**src/rtl/cmos_pixel_capture.sv**
```systemverilog
// -----------------------------------------------------------------------------
// cmos_pixel_capture
//
// Capture front end for an OV7670-style camera. Samples VSYNC/HREF/D[7:0] on
// the camera pixel clock, pairs RGB565 bytes into RGB444 pixels, decimates
// the image by 2^DECIMATE_LOG2 in both axes and emits one registered write
// strobe per kept pixel with a linear frame-buffer address.
//
// Ports:
//   clk_i              camera pixel clock, all logic on the rising edge
//   reset_i            asynchronous active-low reset
//   vsync_cmos_i       camera VSYNC, high between frames
//   href_cmos_i        camera HREF, high during active line bytes
//   pixel_data_cmos_i  camera byte
//   wr_en_o            one-cycle write strobe
//   wr_addr_o          frame-buffer write address
//   wr_data_o          pixel {R[3:0],G[3:0],B[3:0]}
//   frame_done_o       one-cycle pulse at the end of each captured frame
//   frame_count_o      completed frames, wraps 255->0
//   line_error_o       sticky per frame: odd byte count or wrong line length
//   overflow_o         sticky per frame: write attempted at addr >= BUF_DEPTH
// -----------------------------------------------------------------------------
module cmos_pixel_capture #(
    parameter int SRC_COLUMNS   = 640,
    parameter int SRC_ROWS      = 480,
    parameter int DECIMATE_LOG2 = 1,
    parameter int BUF_DEPTH     = (SRC_COLUMNS * SRC_ROWS) >> (2 * DECIMATE_LOG2),
    parameter int ADDR_WIDTH    = $clog2(BUF_DEPTH)
) (
    input  logic                  clk_i,
    input  logic                  reset_i,
    input  logic                  vsync_cmos_i,
    input  logic                  href_cmos_i,
    input  logic [7:0]            pixel_data_cmos_i,
    output logic                  wr_en_o,
    output logic [ADDR_WIDTH-1:0] wr_addr_o,
    output logic [11:0]           wr_data_o,
    output logic                  frame_done_o,
    output logic [7:0]            frame_count_o,
    output logic                  line_error_o,
    output logic                  overflow_o
);

    localparam logic [1:0] ST_SYNC       = 2'd0;
    localparam logic [1:0] ST_WAIT_FRAME = 2'd1;
    localparam logic [1:0] ST_ACTIVE     = 2'd2;

    // Counters are one value wider than the limit so they can sit at the
    // limit (saturated) without wrapping back into the valid range.
    localparam int COL_W = $clog2(SRC_COLUMNS + 1);
    localparam int ROW_W = $clog2(SRC_ROWS + 1);
    localparam int CNT_W = ADDR_WIDTH + 1;

    localparam logic [COL_W-1:0] COLS_L = COL_W'(SRC_COLUMNS);
    localparam logic [ROW_W-1:0] ROWS_L = ROW_W'(SRC_ROWS);
    localparam logic [CNT_W-1:0] BUF_L  = CNT_W'(BUF_DEPTH);

    logic [1:0]       state_reg;
    logic             vsync_reg;
    logic             vsync_prev_reg;
    logic             href_reg;
    logic             href_prev_reg;
    logic [7:0]       data_reg;
    logic [6:0]       b1_reg;       // {b1[7:4], b1[2:0]}; b1[3] is never used
    logic             phase_reg;
    logic [COL_W-1:0] col_reg;
    logic [ROW_W-1:0] row_reg;
    logic [CNT_W-1:0] addr_reg;

    logic        vsync_rise;
    logic        vsync_fall;
    logic        href_fall;
    logic        in_window;
    logic        keep;
    logic [11:0] pixel_rgb;

    assign vsync_rise = vsync_reg & ~vsync_prev_reg;
    assign vsync_fall = ~vsync_reg & vsync_prev_reg;
    assign href_fall  = ~href_reg & href_prev_reg;
    assign in_window  = (col_reg < COLS_L) && (row_reg < ROWS_L);
    assign pixel_rgb  = {b1_reg[6:3], b1_reg[2:0], data_reg[7], data_reg[4:1]};

    generate
        if (DECIMATE_LOG2 == 0) begin : g_keep_all
            assign keep = 1'b1;
        end else begin : g_keep_decim
            assign keep = (col_reg[DECIMATE_LOG2-1:0] == '0) &&
                          (row_reg[DECIMATE_LOG2-1:0] == '0);
        end
    endgenerate

    always_ff @(posedge clk_i or negedge reset_i) begin
        if (!reset_i) begin
            state_reg      <= ST_SYNC;
            vsync_reg      <= 1'b0;
            vsync_prev_reg <= 1'b0;
            href_reg       <= 1'b0;
            href_prev_reg  <= 1'b0;
            data_reg       <= '0;
            b1_reg         <= '0;
            phase_reg      <= 1'b0;
            col_reg        <= '0;
            row_reg        <= '0;
            addr_reg       <= '0;
            wr_en_o        <= 1'b0;
            wr_addr_o      <= '0;
            wr_data_o      <= '0;
            frame_done_o   <= 1'b0;
            frame_count_o  <= '0;
            line_error_o   <= 1'b0;
            overflow_o     <= 1'b0;
        end else begin
            vsync_reg      <= vsync_cmos_i;
            vsync_prev_reg <= vsync_reg;
            href_reg       <= href_cmos_i;
            href_prev_reg  <= href_reg;
            data_reg       <= pixel_data_cmos_i;
            wr_en_o        <= 1'b0;
            frame_done_o   <= 1'b0;

            case (state_reg)
                ST_SYNC: begin
                    // Only a full VSYNC pulse proves we are at a frame boundary.
                    if (vsync_rise) begin
                        state_reg <= ST_WAIT_FRAME;
                    end
                end

                ST_WAIT_FRAME: begin
                    if (vsync_fall) begin
                        state_reg    <= ST_ACTIVE;
                        addr_reg     <= '0;
                        col_reg      <= '0;
                        row_reg      <= '0;
                        phase_reg    <= 1'b0;
                        line_error_o <= 1'b0;
                        overflow_o   <= 1'b0;
                    end
                end

                ST_ACTIVE: begin
                    // A byte arriving with the frame-ending VSYNC edge is
                    // dropped; clearing phase discards any half pixel.
                    if (href_reg && !vsync_rise) begin
                        phase_reg <= ~phase_reg;
                        if (!phase_reg) begin
                            b1_reg <= {data_reg[7:4], data_reg[2:0]};
                        end else begin
                            if (col_reg < COLS_L) begin
                                col_reg <= col_reg + 1'b1;
                            end else begin
                                line_error_o <= 1'b1;
                            end
                            if (in_window && keep) begin
                                if (addr_reg < BUF_L) begin
                                    wr_en_o   <= 1'b1;
                                    wr_addr_o <= addr_reg[ADDR_WIDTH-1:0];
                                    wr_data_o <= pixel_rgb;
                                    addr_reg  <= addr_reg + 1'b1;
                                end else begin
                                    overflow_o <= 1'b1;
                                end
                            end
                        end
                    end else begin
                        phase_reg <= 1'b0;
                    end

                    // Line check runs before the frame end in the same cycle;
                    // the two touch disjoint state so ordering is free.
                    if (href_fall) begin
                        if (phase_reg || (col_reg != COLS_L)) begin
                            line_error_o <= 1'b1;
                        end
                        col_reg <= '0;
                        if (row_reg < ROWS_L) begin
                            row_reg <= row_reg + 1'b1;
                        end
                    end

                    if (vsync_rise) begin
                        state_reg     <= ST_WAIT_FRAME;
                        frame_done_o  <= 1'b1;
                        frame_count_o <= frame_count_o + 8'd1;
                    end
                end

                default: begin
                    state_reg <= ST_SYNC;
                end
            endcase
        end
    end

endmodule
```
**config.mk**
```make
export PLATFORM = asap7
export DESIGN_NAME = cmos_pixel_capture
export DESIGN_NICKNAME = d
export VERILOG_FILES = /design/src/rtl/cmos_pixel_capture.sv
export SDC_FILE = /design/constraint.sdc
export NUM_CORES = 1
export LEC_CHECK = 0
export ABC_AREA = 0
export BUFFER_PORTS_ARGS = -buffer_cell BUFx2_ASAP7_75t_R
export CAP_MARGIN = 0
export CORE_MARGIN = 0.75
export CORE_UTILIZATION = 29
export CORNER = TC
export CTS_CLUSTER_SIZE = 40
export DETAILED_ROUTE_END_ITERATION = 12
export HOLD_SLACK_MARGIN = 12.0
export SLEW_MARGIN = 20
export SYNTH_ARGS = -nofsm -noshare
export SYNTH_HDL_FRONTEND = slang
export SYNTH_SLANG_ARGS = --single-unit
export TNS_END_PERCENT = 20
```
**constraint.sdc**
```tcl
# times in ps, capacitances in fF
create_clock -name clk_i -period 290 [get_ports clk_i]
set_input_delay 14.5 -clock clk_i [delete_from_list [all_inputs] [get_ports clk_i]]
set_output_delay 14.5 -clock clk_i [all_outputs]
set_load 5 [all_outputs]
```
==> results of run 1 <==
kinds of logic (layout without fill, tap and decap cells):
| kind of cell | Yosys count | in the layout | share of synthesized area (%) |
|---|---|---|---|
| other | 1 | 100 | 0.0647 |
| AO/OA/AOI/OAI | 108 | 108 | 17.9 |
| flip-flops | 100 | 100 | 56.1 |
| XOR/XNOR | 8 | 8 | 1.92 |
| AND/OR/NAND/NOR | 124 | 124 | 17.3 |
| buffers and inverters | 86 | 242 | 6.73 |
metrics by stage:
stage	cells	cell area, um2	utilization (%)	power (uW)	hold slack, ps
2_1_floorplan	526	71.9	-	676	-6.66
3_3_place_gp	720	82.1	35.7	772	20.0
3_5_place_dp	720	82.1	35.7	776	20.0
4_1_cts	790	87.6	38.1	998	26.4
5_1_grt	794	88.3	38.4	1030	25.5
6_report	794	88.3	38.4	995	29.7
synth_stat cells, drive strengths merged:
| cell type | number |
|---|---|
| AO32 | 2 |
| OA21 | 39 |
| AND2 | 16 |
| AO31 | 1 |
| NAND3 | 1 |
| AND5 | 3 |
| INV | 68 |
| DFFASRHQN | 100 |
| AO21 | 10 |
| OR5 | 4 |
| NOR3 | 2 |
| OAI22 | 2 |
| AOI21 | 13 |
| NOR2 | 8 |
| TIEHI | 1 |
| OA33 | 1 |
| AOI22 | 1 |
| AND4 | 6 |
| OR4 | 8 |
| AND3 | 11 |
| AO221 | 1 |
| OAI21 | 23 |
| BUF | 18 |
| OR3 | 17 |
| AOI211 | 2 |
| XOR2 | 1 |
| OR2 | 12 |
| OA211 | 13 |
| NAND2 | 36 |
| XNOR2 | 7 |
routing by layer:
| metal | up-vias | GRT usage [%] |
|---|---|---|
| M2 | 2654 | 12.9 |
| M1 | 1811 | - |
| M3 | 209 | 12.3 |
| M5 | 0 | 1.36 |
| M4 | 39 | 1.77 |
| M6 | 0 | 0 |
| M7 | - | 0 |
worst min path at each step:
stage | startpoint | endpoint | slack (ps) | depth (start not counted)
2_1_floorplan | reset_i | addr_reg[0] | -7 | 0
6_report | pixel_data_cmos_i[1] | data_reg[1] | 30 | 6
5_1_grt | vsync_cmos_i | vsync_reg | 26 | 6
3_5_place_dp | pixel_data_cmos_i[0] | data_reg[0] | 20 | 1
3_3_place_gp | pixel_data_cmos_i[4] | data_reg[4] | 20 | 1
4_1_cts | pixel_data_cmos_i[0] | data_reg[0] | 26 | 6
layout make-up:
type | count | area, um2
multi-input cells | 240 | 25.4
well taps | 112 | 3.27
clock buffers | 12 | 1.24
repair buffers | 159 | 12.9
clock inverters | 3 | 0.277
inverters | 68 | 3.00
flip-flops and latches | 100 | 37.9
fillers | 1084 | 142
tie cells | 100 | 4.37
power by group through the flow:
stage               sequential, uW  clock, uW  combinational (uW)
finish                         425        215                 355
global route                   429        231                 373
CTS                            424        220                 354
detailed placement             434          0                 341
global placement               433          0                 338
floorplan                      432          0                 244
what timing repair did:
item / 4_1_cts / 5_1_grt
setup buffers: 0 / 4
gates resized for setup: 0 / 4
hold buffers: 55 / 0
hold endpoints to repair: 50 / 0
endpoints found under the setup margin: 0 / 14
critical path, stage by stage (launching register included):
cell and delay [ps]:
DFFASRHQNx1_ASAP7_75t_R 68, OR4x1_ASAP7_75t_R 45, AND5x2_ASAP7_75t_R 37, NAND3x2_ASAP7_75t_R 21
BUFx6f_ASAP7_75t_R 31, AO32x1_ASAP7_75t_R 33, OA211x2_ASAP7_75t_R 28
==> impl_summary.txt, run 1 <==
----------------------------------------------------
[Status]
  Status ... complete, no violations

[Synthesis]
  Number of synthesized register bits ... 100
  Area share of the leading cell type in the synthesized netlist ... 56.1%
  Share of synthesized area occupied by flip-flops and latches ... 56.1%
  Unique masters post-synth ... 37
  Yosys Warn Count ... 1
  Post-synthesis average cell area ... 0.158 um2
  Leading cell types by total area after synthesis ... DFFASRHQNx1_ASAP7_75t_R, OA21x2_ASAP7_75t_R, NAND2x1_ASAP7_75t_R
  Post-synthesis instance total ... 427
  Post-synthesis instance area ... 67.6 um2
  Cell accounting for the most synthesized area ... DFFASRHQNx1_ASAP7_75t_R

[Detailed routing]
  Residual antenna-violating net count after detailed routing ... 0
  First-pass iteration count of the detailed router ... 4
  Via count ... 4,713
  Routed M3 length ... 690 um
  M2 layer wirelength in the final routing ... 494 um
  Sum of routed wire length over all layers ... 1.30 mm
  Vias per cell ... 5.94
  Number of remaining DRC errors ... 0
  Iteration-0 DRC Markers ... 112
  Uppermost metal layer occupied by signal nets ... M5
  Routed wire per std cell ... 1.63 um
  Routed length on M4 ... 85 um

[Power and ir drop]
  Clock network fraction of design power ... 21.6%
  Static Leakage ... 0.0695 uW
  Net switching fraction of the power ... 38.4%
  Highest ir drop seen on vdd ... 3060 uV
  Part of the total power dissipated in sequential elements ... 42.7%
  Power per Cell Area ... 11,300 nW/um2
  Sw power ... 382 uW
  Relative contribution of combinational cells to total power ... 35.7%
  Internal power summed over all cells ... 613 uW

[Setup path]
  Data arrival at the endpoint of the critical path ... 334 ps
  Worst flop-to-flop path startpoint ... row_reg[5]
  WP data required ... 341 ps
  Capturing instance or port of the critical path ... addr_reg[8]
  Crit path launch type ... flip-flop
  Logic depth of the worst register-to-register path ... 6
  Setup slack of the worst register-to-register path ... 7 ps
  Highest fanout seen on the critical path ... 22
  Critical path capture point type ... flip-flop
  Worst flop-to-flop path endpoint ... addr_reg[8]
  Worst Path Class, Setup ... flip-flop to flip-flop
  Critical Path Source ... row_reg[5]

[Global route]
  Maximum number of pins on one net before global-route repair ... 41
  Number of global-route vias before repair ... 4,428
  Total overflow reported by the global router ... 0
  First-pass GRT wire length ... 2.12 mm
  GR Util All Layers ... 5.81%

[Clocking]
  Number of sinks handled by clock tree synthesis ... 100
  Maximum number of buffers from clock root to sink ... 2
  Clock buffer count from CTS ... 9
  CTS tree ... done
  Number of H-tree branching levels ... 3
  Clock latency reported for the late side of the worst-skew pair ... 67 ps
  Clock transition at the registers of the reported paths ... 29 ps
  CTS Root Cell ... BUFx4_ASAP7_75t_R

[STA]
  Max Transition Viols Final ... 0
  Transition at the pin with the smallest max-transition slack ... 181 ps
  Share of the clock period used by the worst path ... 97.6%
  Final TNS setup ... 0 ps
  Worst slew margin relative to its limit ... 43.6%
  Clock period minus final worst setup slack ... 283 ps
  Achievable frequency ... 3530 MHz
  Clock tree skew after final layout ... 4.85 ps
  Final count of negative-setup-slack endpoints ... 0
  PnR worst setup slack ... 6.98 ps
  Hold violation count in the final report ... 0
  RSZ-0062 raised after global routing ... yes

[Cells and area]
  Number of flip-flops in the largest register ... 18
  Net count, final ... 690
  Leading cell type in the layout, fill and taps excluded ... BUFx2_ASAP7_75t_R
  Layout overhead on the synthesized area ... 30.7%
  Commonest cells after routing, fill and taps aside ... BUFx2_ASAP7_75t_R, DFFASRHQNx1_ASAP7_75t_R, TIEHIx1_ASAP7_75t_R, INVx1_ASAP7_75t_R, BUFx3_ASAP7_75t_R
  Fraction of layout instances using a drive strength above 1 ... 39.4%
  Number of diodes ... 0

[Floorplan]
  Die boundary height ... 16.8 um
  Rows ... 56
  Area of the core region ... 230 um2
  Width of the die ... 16.8 um
  Starting density of the core ... 29.4%
  Total die area ... 281 um2
  Top-Level Pins ... 53

[Hold path]
  Class of the most critical hold timing path ... input port to flip-flop

[Placement]
  Dpl hpwl ... 910 um
  Number of I/O port buffers ... 52
  Pre-CTS setup slack ... 11.4 ps
  Routability Congestion ... 0.538

[Flow run]
  Reported max-cap violation count ... 0

----------------------------------------------------
Note: power is estimated with default switching activity, not from simulation.
==> run 2, diff against run 1 <==
--- a/config.mk
+++ b/config.mk
@@ -14,7 +14,7 @@
 export CTS_CLUSTER_SIZE = 40
 export DETAILED_ROUTE_END_ITERATION = 12
 export HOLD_SLACK_MARGIN = 12.0
-export SLEW_MARGIN = 20
+export PLACE_DENSITY = 0.45
 export SYNTH_ARGS = -nofsm -noshare
 export SYNTH_HDL_FRONTEND = slang
 export SYNTH_SLANG_ARGS = --single-unit
==> impl_summary.txt, run 2 (synthesis gave the netlist of run 1 again) <==
----------------------------------------------------
[Status]
  Status ... complete, no violations

[STA]
  Clock tree skew after final layout ... 5.30 ps (+0.442 ps)
  Transition at the pin with the smallest max-transition slack ... 163 ps (-17.1 ps)
  PnR worst setup slack ... 7.38 ps (+0.398 ps)
  Clock period minus final worst setup slack ... 283 ps (-0.398 ps)
  Achievable frequency ... 3540 MHz (+0.14%)
  Worst slew margin relative to its limit ... 48.9% (+5.4 points)
  Final TNS setup ... 0 ps (unchanged)
  Max Transition Viols Final ... 0 (unchanged)
  Hold violation count in the final report ... 0 (unchanged)
  RSZ-0062 raised after global routing ... yes
  Share of the clock period used by the worst path ... 97.5% (-0.14 points)
  Final count of negative-setup-slack endpoints ... 0 (unchanged)

[Power and ir drop]
  Static Leakage ... 0.0713 uW (+2.5%)
  Power per Cell Area ... 11,800 nW/um2 (+4.9%)
  Highest ir drop seen on vdd ... 2810 uV (-7.9%)

[Cells and area]
  Final Util ... 38.8% (+0.46 points)
  Finished Cell Area ... 89.4 um2 (+1.2%)
  Layout overhead on the synthesized area ... 32.2%
  Commonest cells after routing, fill and taps aside ... BUFx2_ASAP7_75t_R, DFFASRHQNx1_ASAP7_75t_R, TIEHIx1_ASAP7_75t_R, INVx1_ASAP7_75t_R, BUFx3_ASAP7_75t_R
  Area of the multi-input gates ... 25.3 um2 (-0.23%)
  Leading cell type in the layout, fill and taps excluded ... BUFx2_ASAP7_75t_R
  Number of flip-flops in the largest register ... 18 (unchanged)
  Number of diodes ... 0 (unchanged)
  Fill cell instance count of the final layout ... 1,114 (+2.8%)
  Register Area ... 37.9 um2 (unchanged)
  Fraction of layout instances using a drive strength above 1 ... 40.1% (+0.62 points)
  Net count, final ... 696 (+0.87%)

[Hold path]
  Class of the most critical hold timing path ... input port to async pin

[Clocking]
  Number of H-tree branching levels ... 3 (unchanged)
  Clock transition at the registers of the reported paths ... 29 ps (about the same)
  CTS tree ... done
  Maximum number of buffers from clock root to sink ... 2 (unchanged)
  CTS Root Cell ... BUFx4_ASAP7_75t_R
  Number of sinks handled by clock tree synthesis ... 100 (unchanged)
  Clock latency reported for the late side of the worst-skew pair ... 67 ps (about the same)
  Clock buffer count from CTS ... 9 (unchanged)

[Detailed routing]
  Sum of routed wire length over all layers ... 1.30 mm (+0.69%)
  Number of remaining DRC errors ... 0 (unchanged)
  Iteration-0 DRC Markers ... 60 (-46%)
  M2 layer wirelength in the final routing ... 551 um (+12%)
  Via count ... 4,672 (-0.87%)
  Routed wire per std cell ... 1.63 um (-0.19%)
  Residual antenna-violating net count after detailed routing ... 0 (unchanged)
  Vias per cell ... 5.83 (-1.7%)
  Routed length on M4 ... 58 um (-32%)
  First-pass iteration count of the detailed router ... 3 (-1)
  Routed M3 length ... 653 um (-5.4%)

[Floorplan]
  Rows ... 56 (unchanged)
  Starting density of the core ... 29.4% (unchanged)
  Total die area ... 281 um2 (unchanged)
  Die boundary height ... 16.8 um (unchanged)
  Width of the die ... 16.8 um (unchanged)
  Area of the core region ... 230 um2 (unchanged)
  Top-Level Pins ... 53 (unchanged)

[Global route]
  Maximum number of pins on one net before global-route repair ... 37 (-9.8%)
  Number of global-route vias before repair ... 4,525 (+2.2%)
  First-pass GRT wire length ... 2.16 mm (+1.8%)
  Total overflow reported by the global router ... 0 (unchanged)
  GR Util All Layers ... 5.97% (+0.16 points)

[Setup path]
  Maximum single-stage delay on the critical path ... 66 ps (-2 ps)
  Critical-path cell list ... INVx1 > AND5x2 > NAND3x2 > BUFx6f > AO32x1 > OA211x2
  WP data required ... 352 ps (+11 ps)
  Cell with the largest stage delay on the worst path ... DFFASRHQNx1_ASAP7_75t_R
  Critical path capture point type ... flip-flop
  Data arrival at the endpoint of the critical path ... 344 ps (+11 ps)
  Highest fanout seen on the critical path ... 22 (unchanged)
  Crit path launch type ... flip-flop
  Worst Path Class, Setup ... flip-flop to flip-flop

[Placement]
  Pre-CTS setup slack ... 9.84 ps (-1.59 ps)
  Routability Congestion ... 0.535 (-0.48%)
  Number of I/O port buffers ... 52 (unchanged)
  Dpl hpwl ... 913 um (+0.29%)
  Placed inst area ... 82.7 um2 (+0.75%)

[Flow run]
  Reported max-cap violation count ... 0 (unchanged)

----------------------------------------------------
==> run 2: cell types whose count changed in the layout (fill, tap and decap cells not counted), sizes merged <==
cell	delta
BUF	+9
INV	-2
==> run 2: critical path, delay by kind of cell (launching register included) <==
kind            cells  cell delay [ps]
compound gates      2               81
simple gates        2               65
buf+inv             2               64
flops               1               66
==> run 2: worst paths after layout <==
kind                                    from     endpoint  slack (ps)  cells after the start
worst min register to register    row_reg[8]   row_reg[8]          57                      1
worst max register to register  state_reg[1]  addr_reg[8]           7                      6
worst max-delay path            state_reg[1]  addr_reg[8]           7                      6
min in group clk_i              vsync_cmos_i    vsync_reg          29                      6
max in group asynchronous            reset_i   col_reg[2]         215                      5
worst min-delay path                 reset_i  addr_reg[5]          29                      6
==> run 2: per-stage QoR <==
step	hold slack [ps]	total power (uW)	std cells
global placement	19.9	778	727
floorplan	-6.66	676	526
finish	28.6	1060	801
detailed placement	20.0	778	727
CTS	25.0	1060	798
global route	22.5	1100	801
==> run 2: where the power goes <==
group	switching, uW	internal, uW
registers	40.4	384
logic	207	153
clock network	134	138
total	382	674
==> run 2: final cells by class <==
class | count | share of cell area (%)
timing repair buffer | 165 | 14.9
clock inverter | 1 | 0.0816
inverter | 68 | 3.36
sequential | 100 | 42.4
multi-input combinational | 240 | 28.3
tie | 100 | 4.89
clock buffer | 15 | 2.33
tap | 112 | 3.65
==> run 2: metal layers <==
metal	vias up	global-route usage (%)	part of all wire [%]
M6	0	0	0
M3	134	12.2	50
M1	1825	-	-
M5	0	2.13	3.1
M7	-	0	0
M4	43	1.37	4.4
M2	2670	13.5	42
==> run 2: repair_timing <==
item	4_1_cts	5_1_grt
setup buffers	0	3
hold buffers	55	0
endpoints found under the hold margin	46	0
resized for setup	0	2
endpoints found under the setup margin	0	13
==> run 3, diff against run 2 <==
==> constraint.sdc (replaced) <==
# times in ps, capacitances in fF
create_clock -name clk_i -period 290 [get_ports clk_i]
set_input_delay 58 -clock clk_i [delete_from_list [all_inputs] [get_ports clk_i]]
set_output_delay 58 -clock clk_i [all_outputs]
set_load 5 [all_outputs]
==> impl_summary.txt, run 3 (synthesis gave the netlist of run 1 again) <==
----------------------------------------------------
[Global route]
  Total overflow reported by the global router ... 0 (unchanged)
  Number of global-route vias before repair ... 4,281 (-5.4%)
  GR Util All Layers ... 5.70% (-0.27 points)
  Maximum number of pins on one net before global-route repair ... 36 (-2.7%)
  First-pass GRT wire length ... 2.07 mm (-4.3%)

[Cells and area]
  Number of flip-flops in the largest register ... 18 (unchanged)
  Layout overhead on the synthesized area ... 28.4%
  Fill cell instance count of the final layout ... 1,156 (+3.8%)
  Net count, final ... 666 (-4.3%)
  Fraction of layout instances using a drive strength above 1 ... 37.3% (-2.8 points)
  Register Area ... 37.9 um2 (unchanged)
  Area of the multi-input gates ... 25.4 um2 (+0.23%)
  Number of diodes ... 0 (unchanged)
  Commonest cells after routing, fill and taps aside ... DFFASRHQNx1_ASAP7_75t_R, TIEHIx1_ASAP7_75t_R, BUFx2_ASAP7_75t_R, INVx1_ASAP7_75t_R, BUFx3_ASAP7_75t_R

[STA]
  Max Transition Viols Final ... 0 (unchanged)
  RSZ-0062 raised after global routing ... no
  PnR worst setup slack ... 9.67 ps (+2.29 ps)
  Final count of negative-setup-slack endpoints ... 0 (unchanged)
  Share of the clock period used by the worst path ... 96.7% (-0.79 points)
  Clock period minus final worst setup slack ... 280 ps (-2.29 ps)
  Clock tree skew after final layout ... 5.39 ps (+0.0917 ps)
  Achievable frequency ... 3570 MHz (+0.82%)
  Worst slew margin relative to its limit ... 59.7% (+11 points)
  Hold violation count in the final report ... 0 (unchanged)
  Transition at the pin with the smallest max-transition slack ... 129 ps (-34.6 ps)

[Floorplan]
  Top-Level Pins ... 53 (unchanged)
  Starting density of the core ... 29.4% (unchanged)
  Die boundary height ... 16.8 um (unchanged)
  Width of the die ... 16.8 um (unchanged)
  Rows ... 56 (unchanged)
  Area of the core region ... 230 um2 (unchanged)
  Total die area ... 281 um2 (unchanged)

[Clocking]
  CTS tree ... done
  Clock latency reported for the late side of the worst-skew pair ... 67 ps (about the same)
  Number of H-tree branching levels ... 3 (unchanged)
  Clock buffer count from CTS ... 9 (unchanged)
  CTS Root Cell ... BUFx4_ASAP7_75t_R
  Clock transition at the registers of the reported paths ... 28 ps (about the same)
  Maximum number of buffers from clock root to sink ... 2 (unchanged)
  Number of sinks handled by clock tree synthesis ... 100 (unchanged)

[Power and ir drop]
  Highest ir drop seen on vdd ... 2930 uV (+4.1%)
  Static Leakage ... 0.0691 uW (-3.0%)
  Overall power ... 999 uW (-5.4%)
  Power per Cell Area ... 11,500 nW/um2 (-2.6%)

[Setup path]
  Highest fanout seen on the critical path ... 22 (unchanged)
  Data arrival at the endpoint of the critical path ... 329 ps (-15 ps)
  Crit path launch type ... flip-flop
  WP data required ... 339 ps (-13 ps)
  Worst Path Class, Setup ... flip-flop to flip-flop
  Setup slack of the worst register-to-register path ... 10 ps (+2 ps)
  Critical path capture point type ... flip-flop

[Detailed routing]
  Via count ... 4,581 (-1.9%)
  Residual antenna-violating net count after detailed routing ... 0 (unchanged)
  First-pass iteration count of the detailed router ... 3 (unchanged)
  Number of remaining DRC errors ... 0 (unchanged)
  Routed wire per std cell ... 1.64 um (+0.97%)
  Sum of routed wire length over all layers ... 1.26 mm (-3.1%)
  Iteration-0 DRC Markers ... 87 (+45%)
  Vias per cell ... 5.96 (+2.1%)

[Flow run]
  Reported max-cap violation count ... 0 (unchanged)

[Placement]
  Number of I/O port buffers ... 52 (unchanged)
  Dpl hpwl ... 942 um (+3.2%)
  Routability Congestion ... 0.539 (+0.77%)
  Pre-CTS setup slack ... 3.09 ps (-6.75 ps)

[Hold path]
  Class of the most critical hold timing path ... input port to flip-flop

[Status]
  Status ... complete, no violations

----------------------------------------------------
-- run 3: cell count changes in the layout (fill, tap and decap cells not counted) --
cell	change
INVx2_ASAP7_75t_R	-1
BUFx10_ASAP7_75t_R	-3
BUFx6f_ASAP7_75t_R	-3
INVx3_ASAP7_75t_R	+1
NAND2x2_ASAP7_75t_R	+1
BUFx3_ASAP7_75t_R	+4
BUFx2_ASAP7_75t_R	-32
NAND2x1_ASAP7_75t_R	-1
BUFx12f_ASAP7_75t_R	+1
BUFx4f_ASAP7_75t_R	+1
-- run 3: routing by layer --
metal	vias to the layer above	wire length (um)	GRT usage, %	part of all wire (%)
M1	1763	-	-	-
M2	2628	543	13.6	43
M3	150	614	11.2	49
M4	40	68	1.40	5.4
M5	0	37	1.87	2.9
M6	0	0	0	0
M7	-	0	0	0
-- run 3: cell type report --
| class | instances | area share, % |
|---|---|---|
| timing repair buffer | 135 | 12.9 |
| clock buffer | 13 | 1.78 |
| sequential | 100 | 43.7 |
| multi-input combinational | 240 | 29.2 |
| tap | 112 | 3.76 |
| clock inverter | 1 | 0.0840 |
| inverter | 68 | 3.48 |
| tie | 100 | 5.04 |
-- run 3: worst paths after layout --
path / from / endpoint / depth (start not counted)
max in group asynchronous: reset_i / phase_reg / 4
min in group asynchronous: reset_i / wr_en_o / 3
setup / recovery: row_reg[7] / addr_reg[8] / 6
hold / removal: vsync_cmos_i / vsync_reg / 3
setup reg to reg: row_reg[7] / addr_reg[8] / 6
hold reg to reg: b1_reg[0] / b1_reg[0] / 1
-- run 3: report_power, final --
group | total [uW] | internal (uW) | switching [uW]
Combinational | 347 | 144 | 203
Sequential | 425 | 384 | 41.1
Clock | 227 | 98.4 | 129
Total | 999 | 626 | 373
-- run 3: metrics by stage --
step	hold WS, ps	setup TNS (ps)	cells	util, %	instance area [um2]
final	21.8	0	769	37.7	86.8
after global routing	16.5	0	769	37.7	86.8
after CTS	13.6	0	764	37.3	85.9
after detailed placement	59.6	0	729	35.9	82.7
after global placement	56.3	0	729	35.9	82.7
after floorplan	36.8	-1.15	526	-	71.9
-- run 3: critical path, cell delays in order (launching register included) --
cell                     delay, ps
DFFASRHQNx1_ASAP7_75t_R         64
OR4x1_ASAP7_75t_R               46
AND5x2_ASAP7_75t_R              37
NAND3x2_ASAP7_75t_R             22
BUFx6f_ASAP7_75t_R              32
AO32x1_ASAP7_75t_R              33
OA211x2_ASAP7_75t_R             28
-- run 3: what timing repair did --
item / CTS / global route
endpoints found under the hold margin: 40 / 1
gates resized for setup: 0 / 7
setup buffers: 0 / 4
hold buffers: 21 / 1
setup endpoints to repair: 0 / 23
